## src/rtl/fs_pkg.sv

```systemverilog
// Shared constants for the registered ripple-borrow subtractor.
package fs_pkg;

    localparam int FS_DEFAULT_WIDTH = 1;

    // Per-bit reset value of the difference register, replicated to WIDTH at use.
    localparam logic FS_DIFF_RST_BIT = 1'b0;

endpackage

```

## src/rtl/half_subtractor.sv

```systemverilog
// Single-bit half subtractor: d = x - y, bo is the borrow out.
module half_subtractor (
    input  logic x,
    input  logic y,
    output logic d,
    output logic bo
);

    assign d  = x ^ y;
    assign bo = ~x & y;

endmodule

```

## src/rtl/full_subtractor_hs.sv

```systemverilog
// Registered ripple-borrow subtractor, diff = a - b - bin, one cycle latency.
// Optional zero flag output enabled by FS_ZERO_FLAG_EN.
module full_subtractor_hs
    import fs_pkg::*;
#(
    parameter int WIDTH = FS_DEFAULT_WIDTH
) (
    input  logic             clk,
    input  logic             rst,
    input  logic             in_valid,
    input  logic [WIDTH-1:0] a,
    input  logic [WIDTH-1:0] b,
    input  logic             bin,
    output logic             out_valid,
    output logic [WIDTH-1:0] diff,
    output logic             bout
`ifdef FS_ZERO_FLAG_EN
    ,
    output logic             zero
`endif
);

    // Handshake: operands are taken on every rising edge where in_valid=1;
    // there is no ready, so a new operand set may arrive every cycle.
    // out_valid pulses for exactly the cycle after acceptance, and diff/bout
    // keep their last value while out_valid=0.

    logic [WIDTH:0]   borrow;
    logic [WIDTH-1:0] d1;
    logic [WIDTH-1:0] b1;
    logic [WIDTH-1:0] b2;
    logic [WIDTH-1:0] diff_next;

    assign borrow[0] = bin;

    for (genvar gi = 0; gi < WIDTH; gi++) begin : g_bit
        half_subtractor u_hs1 (
            .x  (a[gi]),
            .y  (b[gi]),
            .d  (d1[gi]),
            .bo (b1[gi])
        );

        half_subtractor u_hs2 (
            .x  (d1[gi]),
            .y  (borrow[gi]),
            .d  (diff_next[gi]),
            .bo (b2[gi])
        );

        assign borrow[gi+1] = b1[gi] | b2[gi];
    end

    always_ff @(posedge clk) begin
        if (rst) begin
            out_valid <= 1'b0;
        end else begin
            out_valid <= in_valid;
        end
    end

    // Result registers only load on accepted operands, so idle cycles do not toggle them.
    always_ff @(posedge clk) begin
        if (rst) begin
            diff <= {WIDTH{FS_DIFF_RST_BIT}};
            bout <= 1'b0;
        end else if (in_valid) begin
            diff <= diff_next;
            bout <= borrow[WIDTH];
        end
    end

`ifdef FS_ZERO_FLAG_EN
    always_ff @(posedge clk) begin
        if (rst) begin
            zero <= 1'b0;
        end else if (in_valid) begin
            zero <= (diff_next == '0);
        end
    end
`endif

endmodule

```

## config.mk

```make
export PLATFORM = ihp-sg13g2
export DESIGN_NAME = full_subtractor_hs
export DESIGN_NICKNAME = d
export VERILOG_FILES = /design/src/rtl/fs_pkg.sv /design/src/rtl/half_subtractor.sv /design/src/rtl/full_subtractor_hs.sv
export SDC_FILE = /design/constraint.sdc
export NUM_CORES = 1
export LEC_CHECK = 0
export ABC_CLOCK_PERIOD_IN_PS = 800
export BUFFER_PORTS_ARGS = -buffer_cell sg13g2_buf_2
export CAP_MARGIN = 20
export CORE_AREA = 18 18 81 84
export DETAILED_ROUTE_END_ITERATION = 16
export DIE_AREA = 0 0 99 102
export PLACE_DENSITY_LB_ADDON = 0.12
export SLEW_MARGIN = 10
export SYNTH_ARGS = -nofsm -noshare
export SYNTH_HDL_FRONTEND = slang
export SYNTH_SLANG_ARGS = --single-unit
```

## constraint.sdc

```tcl
create_clock -name clk -period 0.8 [get_ports clk]
set_clock_uncertainty 0.2 [all_clocks]
set_input_delay 0.08 -clock clk [delete_from_list [all_inputs] [get_ports clk]]
set_output_delay 0.08 -clock clk [all_outputs]
set_load 0.005 [all_outputs]
```

=== Word-level counts from Yosys, hierarchy flattened ===
Index checks and enable logic that the tools add are counted.

* Flip-flop bits (word level): 3
* Bits in latches: 0
* Memory bits (writable): 0
* ROM bits: 0
* Bits of input ports: 6
* Output and inout bits: 3
* Logic and storage cells: 10
* Memories kept: 0

* Add/subtract/negate cells: 0
* Multiply operators: 0
* Divide/modulo/power cells: 0
* Magnitude comparators: 0
* Equal/unequal tests: 0
* Shift operators: 0
* Multiplexer cells: 0
* Bitwise operators: 7
* Reductions and logical operators: 0

{| class="wikitable"
|+ Operators by type and width
! operator !! count
|-
| AND 1 bit || 2
|-
| inverter 1 bit || 2
|-
| bitwise XOR 1 bit || 2
|-
| OR 1 bit || 1
|}

=== Longest topological paths before layout ===
Gate-level depths: netlist of the first run.

* Depth in word-level cells: 4
* Mapped depth: 3

=== Cells and area by module ===
Synthesis of the first run repeated with hierarchy kept, for this count alone.

* Cells, all modules: 17
* Area, all modules: 274.0 µm²

{| class="wikitable"
|+ Modules (own cells, without submodules)
! module !! instances !! cells an instance !! area each (µm²) !! seq. area each (µm²)
|-
| full_subtractor_hs || 1 || 13 || 226.8 || 147.0
|-
| half_subtractor || 2 || 2 || 23.6 || 0.0
|}

=== Least setup slack after synthesis of the first run ===
No wires, ideal clock.

* Kind: input to register
* From: input b
* To: register diff
* Data arrival time: 0.354 ns
* Path slack: 0.126 ns
* Stages: 3
* Cells stage by stage: xnor2_1 or4_1 nand3_1

* Word-level cells in the longest chain between the ends: 2

{| class="wikitable"
|+ Ends and longest elaborated chain
! element !! RTL line !! RTL
|-
| start, declared || full_subtractor_hs.sv:12 || <nowiki>input logic [WIDTH-1:0] b,</nowiki>
|-
| bitwise XOR 1 bit (2 in series) || half_subtractor.sv:9 || <nowiki>assign d = x ^ y;</nowiki>
|-
| end signal, assigned || full_subtractor_hs.sv:65 || <nowiki>diff <= {WIDTH{FS_DIFF_RST_BIT}};</nowiki>
|-
| end signal, assigned || full_subtractor_hs.sv:68 || <nowiki>diff <= diff_next;</nowiki>
|-
| end, declared || full_subtractor_hs.sv:15 || <nowiki>output logic [WIDTH-1:0] diff,</nowiki>
|}

No other way between the ends.
A chain may end at the register's enable or synchronous reset.

=== Worst setup path in the final report of the first run ===
* From: register bout
* To: output bout

{| class="wikitable"
|+ RTL lines
! element !! RTL line !! RTL
|-
| start, declared || full_subtractor_hs.sv:16 || <nowiki>output logic bout</nowiki>
|-
| start signal, assigned || full_subtractor_hs.sv:69 || <nowiki>bout <= borrow[WIDTH];</nowiki>
|}

No word-level cell between the ends.

==> metrics.txt, run 1 <==
outcome=finished, violations left; violated checks=negative hold slack; crit path cell chain=buf_2; mux cell area share after synthesis=0%; initial antenna violation count=0; main area contributors after synthesis=dfrbpq_1 (53%), a21oi_1 (6.6%), nand3_1 (6.6%); largest net degree at the start of global routing=5; cell with the most instances after synthesis=dfrbpq_1; CP Capture Type=output pin; initial core utilization=6.878%; Comb power frac=9.6%; cell area after synthesis=275.8 µm²; CP arrival=0.41 ns; CTS tree=built; CP bufs+invs=1; GR Overflow Total=0; final hold violation count=3; Power Density=967.5 nW/µm²; crit path max-delay cell type=dfrbpq_1; GP Congestion=0.5098; part of the power in registers=56.8%; Max Cap Violations=0; Main synth FF type=dfrbpq_1; Mapped Cells=17; CP Class=reg2out; simple-gate portion of the synthesized area=25.00%; Pins Over Slew Limit=0; min-delay worst type=in2reg; sw frac=18.88%; top cell type's share of synthesized area=53.29%; complex-gate fraction of the synthesized area=9.868%; H-Tree Depth=1; Pleak=225.2 nW; P&R area growth vs syn=43.42%; Max Fanout on Critical Path=2; Pre-antenna DRT Iters=2; slew margin rel.=96.28%; Hold Slack=-0.1256 ns; Antenna Cells=0; clock network fraction of total power=33.6%; die height=102 µm; Initial DRC Count=10; tap cell count=0; final setup vio count=0; xor and xnor area share after synthesis=5.263%; net switching power=72.27 µW; DPL Wire Length=541.9 µm; combinational family with the most area after synthesis=simple AND/OR/NAND/NOR gates; delay-heaviest family, CP=flip-flops; Rows=17; Tmin final=0.6925 ns; Num CTS Buffers=3; worst skew pair latency=0.14 ns; sequential share of the synthesized area=53.29%; detailed-route via count=152; worst endpoint required time=0.52 ns; CTS-repair resized insts=0; register bit total from synthesis=3; drt wl/cell=21.19 µm; Tot GR Track Use=1.074%; drt total wl=657 µm; die width=99 µm; RSZ-0062 raised after global routing=false; placement-stage cell area=362.9 µm²; Fmax=1444 MHz; vias per inst=4.903; Final ANT Viol Nets=0; IO Port Bufs=8; Sink Count=3; nets=38; Startpoint Class=register; vias in the first global route=174; clock-pin slew on the worst setup and hold paths=0.03 ns; CTS root buf=buf_2; max-fanout violation count=0; core area=4010 µm²; CTS max path bufs=2; Commonest cells post-synth=dfrbpq_1 (3), a21oi_1 (2), inv_1 (2), nand3_1 (2); num ports=9; DRC Markers=0; Setup TNS Final=0 ns; top cell type by total area after synthesis=dfrbpq_1; Final Power=382.7 µW; Least-Margin Pin Slew=0.09324 ns; fraction of layout cells with a size suffix above 1=35.48%; die area=10100 µm²; critical path's largest stage delay=0.19 ns; Avg Inst Size Synth=16.22 µm²; yosys warns=1; Yosys cell types=12; fin crit share=86.56%; internal power=310.2 µW; Peak VDD IR=1.284 mV; first-pass GRT wire length=972 µm; Finished Cell Area=395.5 µm²
[repair_timing]
| action | in CTS | in global routing |
|---|---|---|
| hold endpoints to repair | 3 | 3 |
| setup buffers | 0 | 0 |
| endpoints found under the setup margin | 0 | 0 |
[cell usage in the layout, fill, tap and decap left out]
master	n
buf_2	11
inv_1	3
dfrbpq_1	3
tiehi	3
nand3_1	2
a21oi_1	2
nor2_1	1
xnor2_1	1
or4_1	1
nand4_1	1
nand2b_1	1
nor2b_1	1
o21ai_1	1
[kinds of logic after synthesis]
family | after synthesis
compound gates | 3
xor+xnor | 1
simple gates | 7
other cells | 1
buf+inv | 2
flops | 3
[power by group through the flow]
stage / registers [mW] / clock network, mW / logic [mW]
floorplan: 0.219 / 0 / 0.0143
global placement: 0.219 / 0 / 0.0358
detailed placement: 0.220 / 0 / 0.0363
CTS: 0.218 / 0.131 / 0.0369
global route: 0.219 / 0.143 / 0.0411
finish: 0.217 / 0.129 / 0.0366
[layer usage]
layer / track usage, % / vias to the layer above / share of wire, % / routed length [µm]
Metal1: - / 84 / - / -
Metal2: 1.128 / 68 / 25 / 163
Metal5: 0 / - / 0 / 0
Metal3: 2.936 / 0 / 75 / 494
Metal4: 0 / 0 / 0 / 0
[metrics by stage]
step	worst slack (ns)	util [%]	hold WS [ns]	cells
4_1_cts	0.09452	9.864	-0.1321	31
3_3_place_gp	0.02835	9.050	0.01387	27
5_1_grt	0.05846	9.864	-0.1252	31
3_5_place_dp	0.01705	9.050	0.01136	27
6_report	0.1075	9.864	-0.1256	31
2_1_floorplan	0.1259	-	-0.06714	19
[flip-flops by register name (all words and copies together) (netlist names)]
| name | count |
|---|---|
| bout | 1 |
| diff | 1 |
| out_valid | 1 |
[final cells by class]
type / count / area, µm²
flip-flops and latches: 3 / 147.0
clock inverters: 1 / 5.443
tie cells: 3 / 21.77
inverters: 2 / 10.89
clock buffers: 3 / 27.22
multi-input cells: 11 / 110.7
repair buffers: 8 / 72.58
fillers: 315 / 3614
[path summary, 6_finish.rpt]
check	start	to	slack [ns]	cells past startpoint
setup / recovery	bout	bout	0.11	1
hold / removal	rst	out_valid	-0.13	2
setup reg to reg	bout	bout	0.15	2
hold reg to reg	diff	diff	0.13	2
(Power assumes the default switching activity.)
==> inputs of run 2 (changes only) <==
--- a/config.mk
+++ b/config.mk
@@ -12,6 +12,7 @@
 export DETAILED_ROUTE_END_ITERATION = 16
 export DIE_AREA = 0 0 99 102
 export PLACE_DENSITY_LB_ADDON = 0.12
+export SETUP_SLACK_MARGIN = 0.5
 export SLEW_MARGIN = 10
 export SYNTH_ARGS = -nofsm -noshare
 export SYNTH_HDL_FRONTEND = slang
==> run 2 against run 1 <==
Worst hold slack worse by 0.017 ns. Design area up 18%. Non-clock buffer count unchanged. The flow still finishes with violations (negative hold slack). Highest routed layer unchanged. Count of clock-buffer cells in the layout did not move.
==> metrics.txt, run 2 (same netlist as run 1, synthesis figures left out) <==
Power Density=852.9 nW/µm² (was 967.5 nW/µm²); Rows=17 (unchanged); Hold Path Depth=2 (unchanged); violated checks=negative hold slack (unchanged); Hold Slack=-0.1428 ns (was -0.1256 ns); tap cell count=0 (unchanged); first-pass GRT wire length=1.130 mm (was 972 µm); placement-stage cell area=379.2 µm² (was 362.9 µm²); initial antenna violation count=0 (unchanged); vias in the first global route=180 (was 174); H-Tree Depth=1 (unchanged); CP Capture Type=output pin (unchanged); Tot GR Track Use=1.199% (was 1.074%); Metal4 Routed Length=0 µm (unchanged); crit path max-delay cell type=dfrbpq_2 (was dfrbpq_1); outcome=finished, violations left (unchanged); delay-heaviest family, CP=flip-flops (unchanged); crit path cell chain=buf_2 (unchanged); most common cell after layout, fill and taps aside=buf_2 (unchanged); CTS tree=built (unchanged); drt wl/cell=23.06 µm (was 21.19 µm); fin util=11.63% (was 9.864%); slew margin rel.=96.49% (was 96.28%); post-CTS setup buffers=0 (unchanged); DRC Markers=0 (unchanged); initial core utilization=6.878% (unchanged); CTS root buf=buf_2 (unchanged); number of fill cells in the layout=316 (was 315); Max Fanout on Critical Path=2 (unchanged); IO Port Bufs=8 (unchanged); vias per inst=4.968 (was 4.903); Fmax=1471 MHz (was 1444 MHz); final setup margin=0.1203 ns (was 0.1075 ns); P&R area growth vs syn=69.08% (was 43.42%); critical path's largest stage delay=0.19 ns (about the same); Peak VDD IR=1.863 mV (was 1.284 mV); GP Congestion=0.4910 (was 0.5098); pre-CTS WS=0.01327 ns (was 0.01705 ns); CP Class=reg2out (unchanged); clock-pin slew on the worst setup and hold paths=0.03 ns (about the same); worst r2r src=bout (unchanged); worst endpoint required time=0.52 ns (about the same); Final ANT Viol Nets=0 (unchanged); worst skew pair latency=0.14 ns (about the same); drt total wl=715 µm (was 657 µm); most frequent cells in the layout=buf_2 (9), tiehi (3) (was buf_2 (11), inv_1 (3), dfrbpq_1 (3), tiehi (3)); nets=38 (unchanged); Setup TNS Final=0 ns (unchanged); biggest regs=bout: 1 flops, diff: 1 flops, out_valid: 1 flops (unchanged); CTS max path bufs=2 (unchanged); detailed-route via count=154 (was 152); fin crit share=84.96% (was 86.56%); Pre-antenna DRT Iters=2 (unchanged); die area=10100 µm² (unchanged); Least-Margin Pin Slew=0.08810 ns (was 0.09324 ns); num ports=9 (unchanged); fraction of layout cells with a size suffix above 1=48.39% (was 35.48%); R2R depth=2 (unchanged); DPL Wire Length=561 µm (was 541.9 µm); Initial DRC Count=20 (was 10); Tmin final=0.6797 ns (was 0.6925 ns); footprint of the multi-input gates=114.3 µm² (was 110.7 µm²); die height=102 µm (unchanged); core area=4010 µm² (unchanged); Finished Cell Area=466.3 µm² (was 395.5 µm²); largest net degree at the start of global routing=5 (unchanged); launch point of the critical path=diff (was bout); final setup vio count=0 (unchanged); max-fanout violation count=0 (unchanged); Startpoint Class=register (unchanged); Max Cap Violations=0 (unchanged); Num CTS Buffers=3 (unchanged); die width=99 µm (unchanged); Pleak=220.8 nW (was 225.2 nW); CP bufs+invs=1 (unchanged); Antenna Cells=0 (unchanged); Metal3 wire length=500 µm (was 494 µm); CP arrival=0.40 ns (was 0.41 ns); Hold Path Origin=rst (unchanged); Sink Count=3 (unchanged); final hold violation count=3 (unchanged); Pins Over Slew Limit=0 (unchanged); Crit path depth=1 (unchanged); GR Overflow Total=0 (unchanged); min-delay worst type=in2reg (unchanged); area occupied by registers=150.6 µm² (was 147.0 µm²); Metal2 Routed Length=214 µm (was 163 µm); RSZ-0062 raised after global routing=true (was false)
run 2: what timing repair did:
item / CTS / global route
endpoints found under the hold margin: 3 / 3
endpoints found under the setup margin: 6 / 6
pin swaps: 4 / 2
resized for setup: 4 / 2
run 2: final timing paths:
check | end | slack (ns)
min reg2reg | bout | 0.13
max | diff | 0.12
max reg2reg | bout | 0.17
min | out_valid | -0.14
run 2: layer usage:
metal	GRT usage, %	vias up	part of all wire (%)
Metal5	0	-	0
Metal4	0	0	0
Metal2	1.551	69	30
Metal3	3.047	0	70
Metal1	-	85	-
run 2: final cells by class:
type	instances	area share [%]
Multi-Input combinational cell	11	24.51
Sequential cell	3	32.30
Inverter	2	5.058
Timing Repair Buffer	8	26.46
Clock inverter	1	1.167
Tie cell	3	4.669
Clock buffer	3	5.837
run 2: power by group:
part | internal, mW | switching, mW
clock network | 0.0768 | 0.0488
registers | 0.217 | 0.00300
logic | 0.0314 | 0.0205
total | 0.325 | 0.0723
run 2: metrics by stage:
stage / std cells / power (mW)
2_1_floorplan: 19 / 0.2348
3_3_place_gp: 27 / 0.2587
3_5_place_dp: 27 / 0.2604
4_1_cts: 31 / 0.3986
5_1_grt: 31 / 0.4232
6_report: 31 / 0.3977
==> inputs of run 3 (changes only) <==
--- a/config.mk
+++ b/config.mk
@@ -5,6 +5,7 @@
 export SDC_FILE = /design/constraint.sdc
 export NUM_CORES = 1
 export LEC_CHECK = 0
+export ABC_AREA = 1
 export ABC_CLOCK_PERIOD_IN_PS = 800
 export BUFFER_PORTS_ARGS = -buffer_cell sg13g2_buf_2
 export CAP_MARGIN = 20
==> run 3 against run 2 <==
The run still ends with negative hold slack unresolved. Die area stayed put. Global-route usage is 0.083 points higher. First-iteration DRC count unchanged. Critical endpoint unchanged. Highest routed layer is now Metal4.
==> metrics.txt, run 3 <==
clock-pin slew on the worst setup and hold paths=0.03 ns (about the same); Hold Path Origin=rst (unchanged); register bit total from synthesis=3 (unchanged); Commonest cells post-synth=inv_1 (4), a21oi_1 (3), dfrbpq_1 (3), nand2_2 (2), nor2b_2 (2) (was dfrbpq_1 (3), a21oi_1 (2), inv_1 (2), nand3_1 (2)); outcome=finished, violations left (unchanged); delay-heaviest family, CP=flip-flops (unchanged); pre-CTS WS=0.03771 ns (was 0.01327 ns); tap cell count=0 (unchanged); xor and xnor area share after synthesis=9.524% (was 5.263%); vias per inst=4.882 (was 4.968); drt total wl=752 µm (was 715 µm); Main synth FF type=dfrbpq_1 (unchanged); crit path max-delay cell type=dfrbpq_2 (unchanged); Power Density=819.7 nW/µm² (was 852.9 nW/µm²); fraction of layout cells with a size suffix above 1=61.76% (was 48.39%); CP Class=reg2out (unchanged); largest net degree at the start of global routing=4 (was 5); Least-Margin Pin Slew=0.09568 ns (was 0.08810 ns); mux cell area share after synthesis=0% (unchanged); Antenna Cells=0 (unchanged); GR Overflow Total=0 (unchanged); DRC Markers=0 (unchanged); critical path's largest stage delay=0.19 ns (about the same); Yosys cell types=11 (was 12); IO Port Bufs=8 (unchanged); final setup margin=0.1133 ns (was 0.1203 ns); CP bufs+invs=1 (unchanged); Final ANT Viol Nets=0 (unchanged); Cells after DPL=30 (was 27); die area=10100 µm² (unchanged); Sink Count=3 (unchanged); biggest regs=bout: 1 flops, diff: 1 flops, out_valid: 1 flops (unchanged); CP Capture Type=output pin (unchanged); Max Fanout on Critical Path=2 (unchanged); Avg Inst Size Synth=15.24 µm² (was 16.22 µm²); H-Tree Depth=1 (unchanged); final hold violation count=3 (unchanged); fin crit share=85.83% (was 84.96%); Pre-antenna DRT Iters=2 (unchanged); CP arrival=0.41 ns (was 0.40 ns); most common cell after layout, fill and taps aside=buf_2 (unchanged); Peak VDD IR=1.987 mV (was 1.863 mV); Reg2Reg Setup Slack=0.12 ns (was 0.17 ns); Initial DRC Count=20 (unchanged); drt wl/cell=22.12 µm (was 23.06 µm); most frequent cells in the layout=buf_2 (9), inv_1 (3), tiehi (3) (was buf_2 (9), tiehi (3)); Tot GR Track Use=1.283% (was 1.199%); vias in the first global route=188 (was 180); initial antenna violation count=0 (unchanged); non-filler cells, final=34 (was 31); worst hold endpoint=out_valid (unchanged); crit path cell chain=buf_2 (unchanged); Startpoint Class=register (unchanged); slew margin rel.=96.18% (was 96.49%); combinational family with the most area after synthesis=simple AND/OR/NAND/NOR gates (unchanged); P&R area growth vs syn=64.88% (was 69.08%); Pleak=221.6 nW (was 220.8 nW); cell with the most instances after synthesis=inv_1 (was dfrbpq_1); cell area after synthesis=304.8 µm² (was 275.8 µm²); max-fanout violation count=0 (unchanged); GP Congestion=0.5127 (was 0.4910); Pins Over Slew Limit=0 (unchanged); nets=41 (was 38); simple-gate portion of the synthesized area=20.83% (was 25.00%); worst endpoint required time=0.52 ns (about the same); worst r2r src=diff (was bout); violated checks=negative hold slack (unchanged); Setup TNS Final=0 ns (unchanged); num ports=9 (unchanged); initial core utilization=7.602% (was 6.878%); min-delay worst type=in2reg (unchanged); top cell type's share of synthesized area=48.21% (was 53.29%); Hold Path Depth=2 (unchanged); R2R depth=3 (was 2); Hold Slack=-0.1423 ns (was -0.1428 ns); yosys warns=1 (unchanged); complex-gate fraction of the synthesized area=11.90% (was 9.868%); die width=99 µm (unchanged); Max Cap Violations=0 (unchanged); CTS root buf=buf_2 (unchanged); final setup vio count=0 (unchanged); Num CTS Buffers=3 (unchanged); worst skew pair latency=0.14 ns (about the same); first-pass GRT wire length=1.231 mm (was 1.130 mm); CTS tree=built (unchanged); CTS max path bufs=2 (unchanged); Rows=17 (unchanged); die height=102 µm (unchanged); sequential share of the synthesized area=48.21% (was 53.29%); main area contributors after synthesis=dfrbpq_1 (48%), a21oi_1 (8.9%), nor2b_2 (8.3%) (was dfrbpq_1 (53%), a21oi_1 (6.6%), nand3_1 (6.6%)); reg-to-reg endpoint=diff (was bout); Fmax=1456 MHz (was 1471 MHz); Mapped Cells=20 (was 17); top cell type by total area after synthesis=dfrbpq_1 (unchanged); RSZ-0062 raised after global routing=true (unchanged); detailed-route via count=166 (was 154); core area=4010 µm² (unchanged); Tmin final=0.6867 ns (was 0.6797 ns)
[run 3: report_power, final]
part           internal [mW]  switching [mW]  total (mW)
clock network         0.0769          0.0504       0.127
logic                 0.0389          0.0261      0.0649
registers              0.216         0.00331       0.220
total                  0.332          0.0798       0.412
[run 3: layer usage]
| layer | part of all wire, % | global-route usage [%] | wire length, µm |
|---|---|---|---|
| Metal2 | 31 | 1.975 | 236 |
| Metal3 | 68 | 3.010 | 511 |
| Metal4 | 0.66 | 0 | 5 |
| Metal5 | 0 | 0 | 0 |
[run 3: cell type report]
class,count,area (µm²)
timing repair buffer,8,123.4
clock inverter,1,5.443
sequential,3,150.6
clock buffer,3,27.22
fill,305,3507
inverter,4,36.29
multi-input combinational,12,137.9
tie,3,21.77
[run 3: through the flow]
stage / power (mW) / instance area (µm²) / utilization (%)
3_5_place_dp: 0.2704 / 408.2 / 10.18
2_1_floorplan: 0.2441 / 335.7 / -
6_report: 0.4120 / 502.6 / 12.53
3_3_place_gp: 0.2685 / 408.2 / 10.18
4_1_cts: 0.4179 / 502.6 / 12.53
5_1_grt: 0.4402 / 502.6 / 12.53
[run 3: logic make-up after synthesis]
| logic type | count (synthesis) |
|---|---|
| AO/OA/AOI/OAI | 4 |
| XOR/XNOR | 2 |
| buffers and inverters | 4 |
| flip-flops | 3 |
| other | 1 |
| AND/OR/NAND/NOR | 6 |
[run 3: how the worst max path moves through the flow]
| stage | to | cells past startpoint | start |
|---|---|---|---|
| after detailed placement | diff | 6 | a |
| final | diff | 1 | diff |
| after floorplan | diff | 3 | diff |
| after global placement | diff | 5 | b |
| after CTS | diff | 1 | diff |
| after global routing | diff | 1 | diff |
[run 3: repair_timing]
| item | 4_1_cts | 5_1_grt |
|---|---|---|
| setup endpoints to repair | 6 | 6 |
| setup buffers | 0 | 0 |
| hold endpoints to repair | 3 | 3 |
| gates resized for setup | 8 | 0 |
| pin swaps | 1 | 0 |
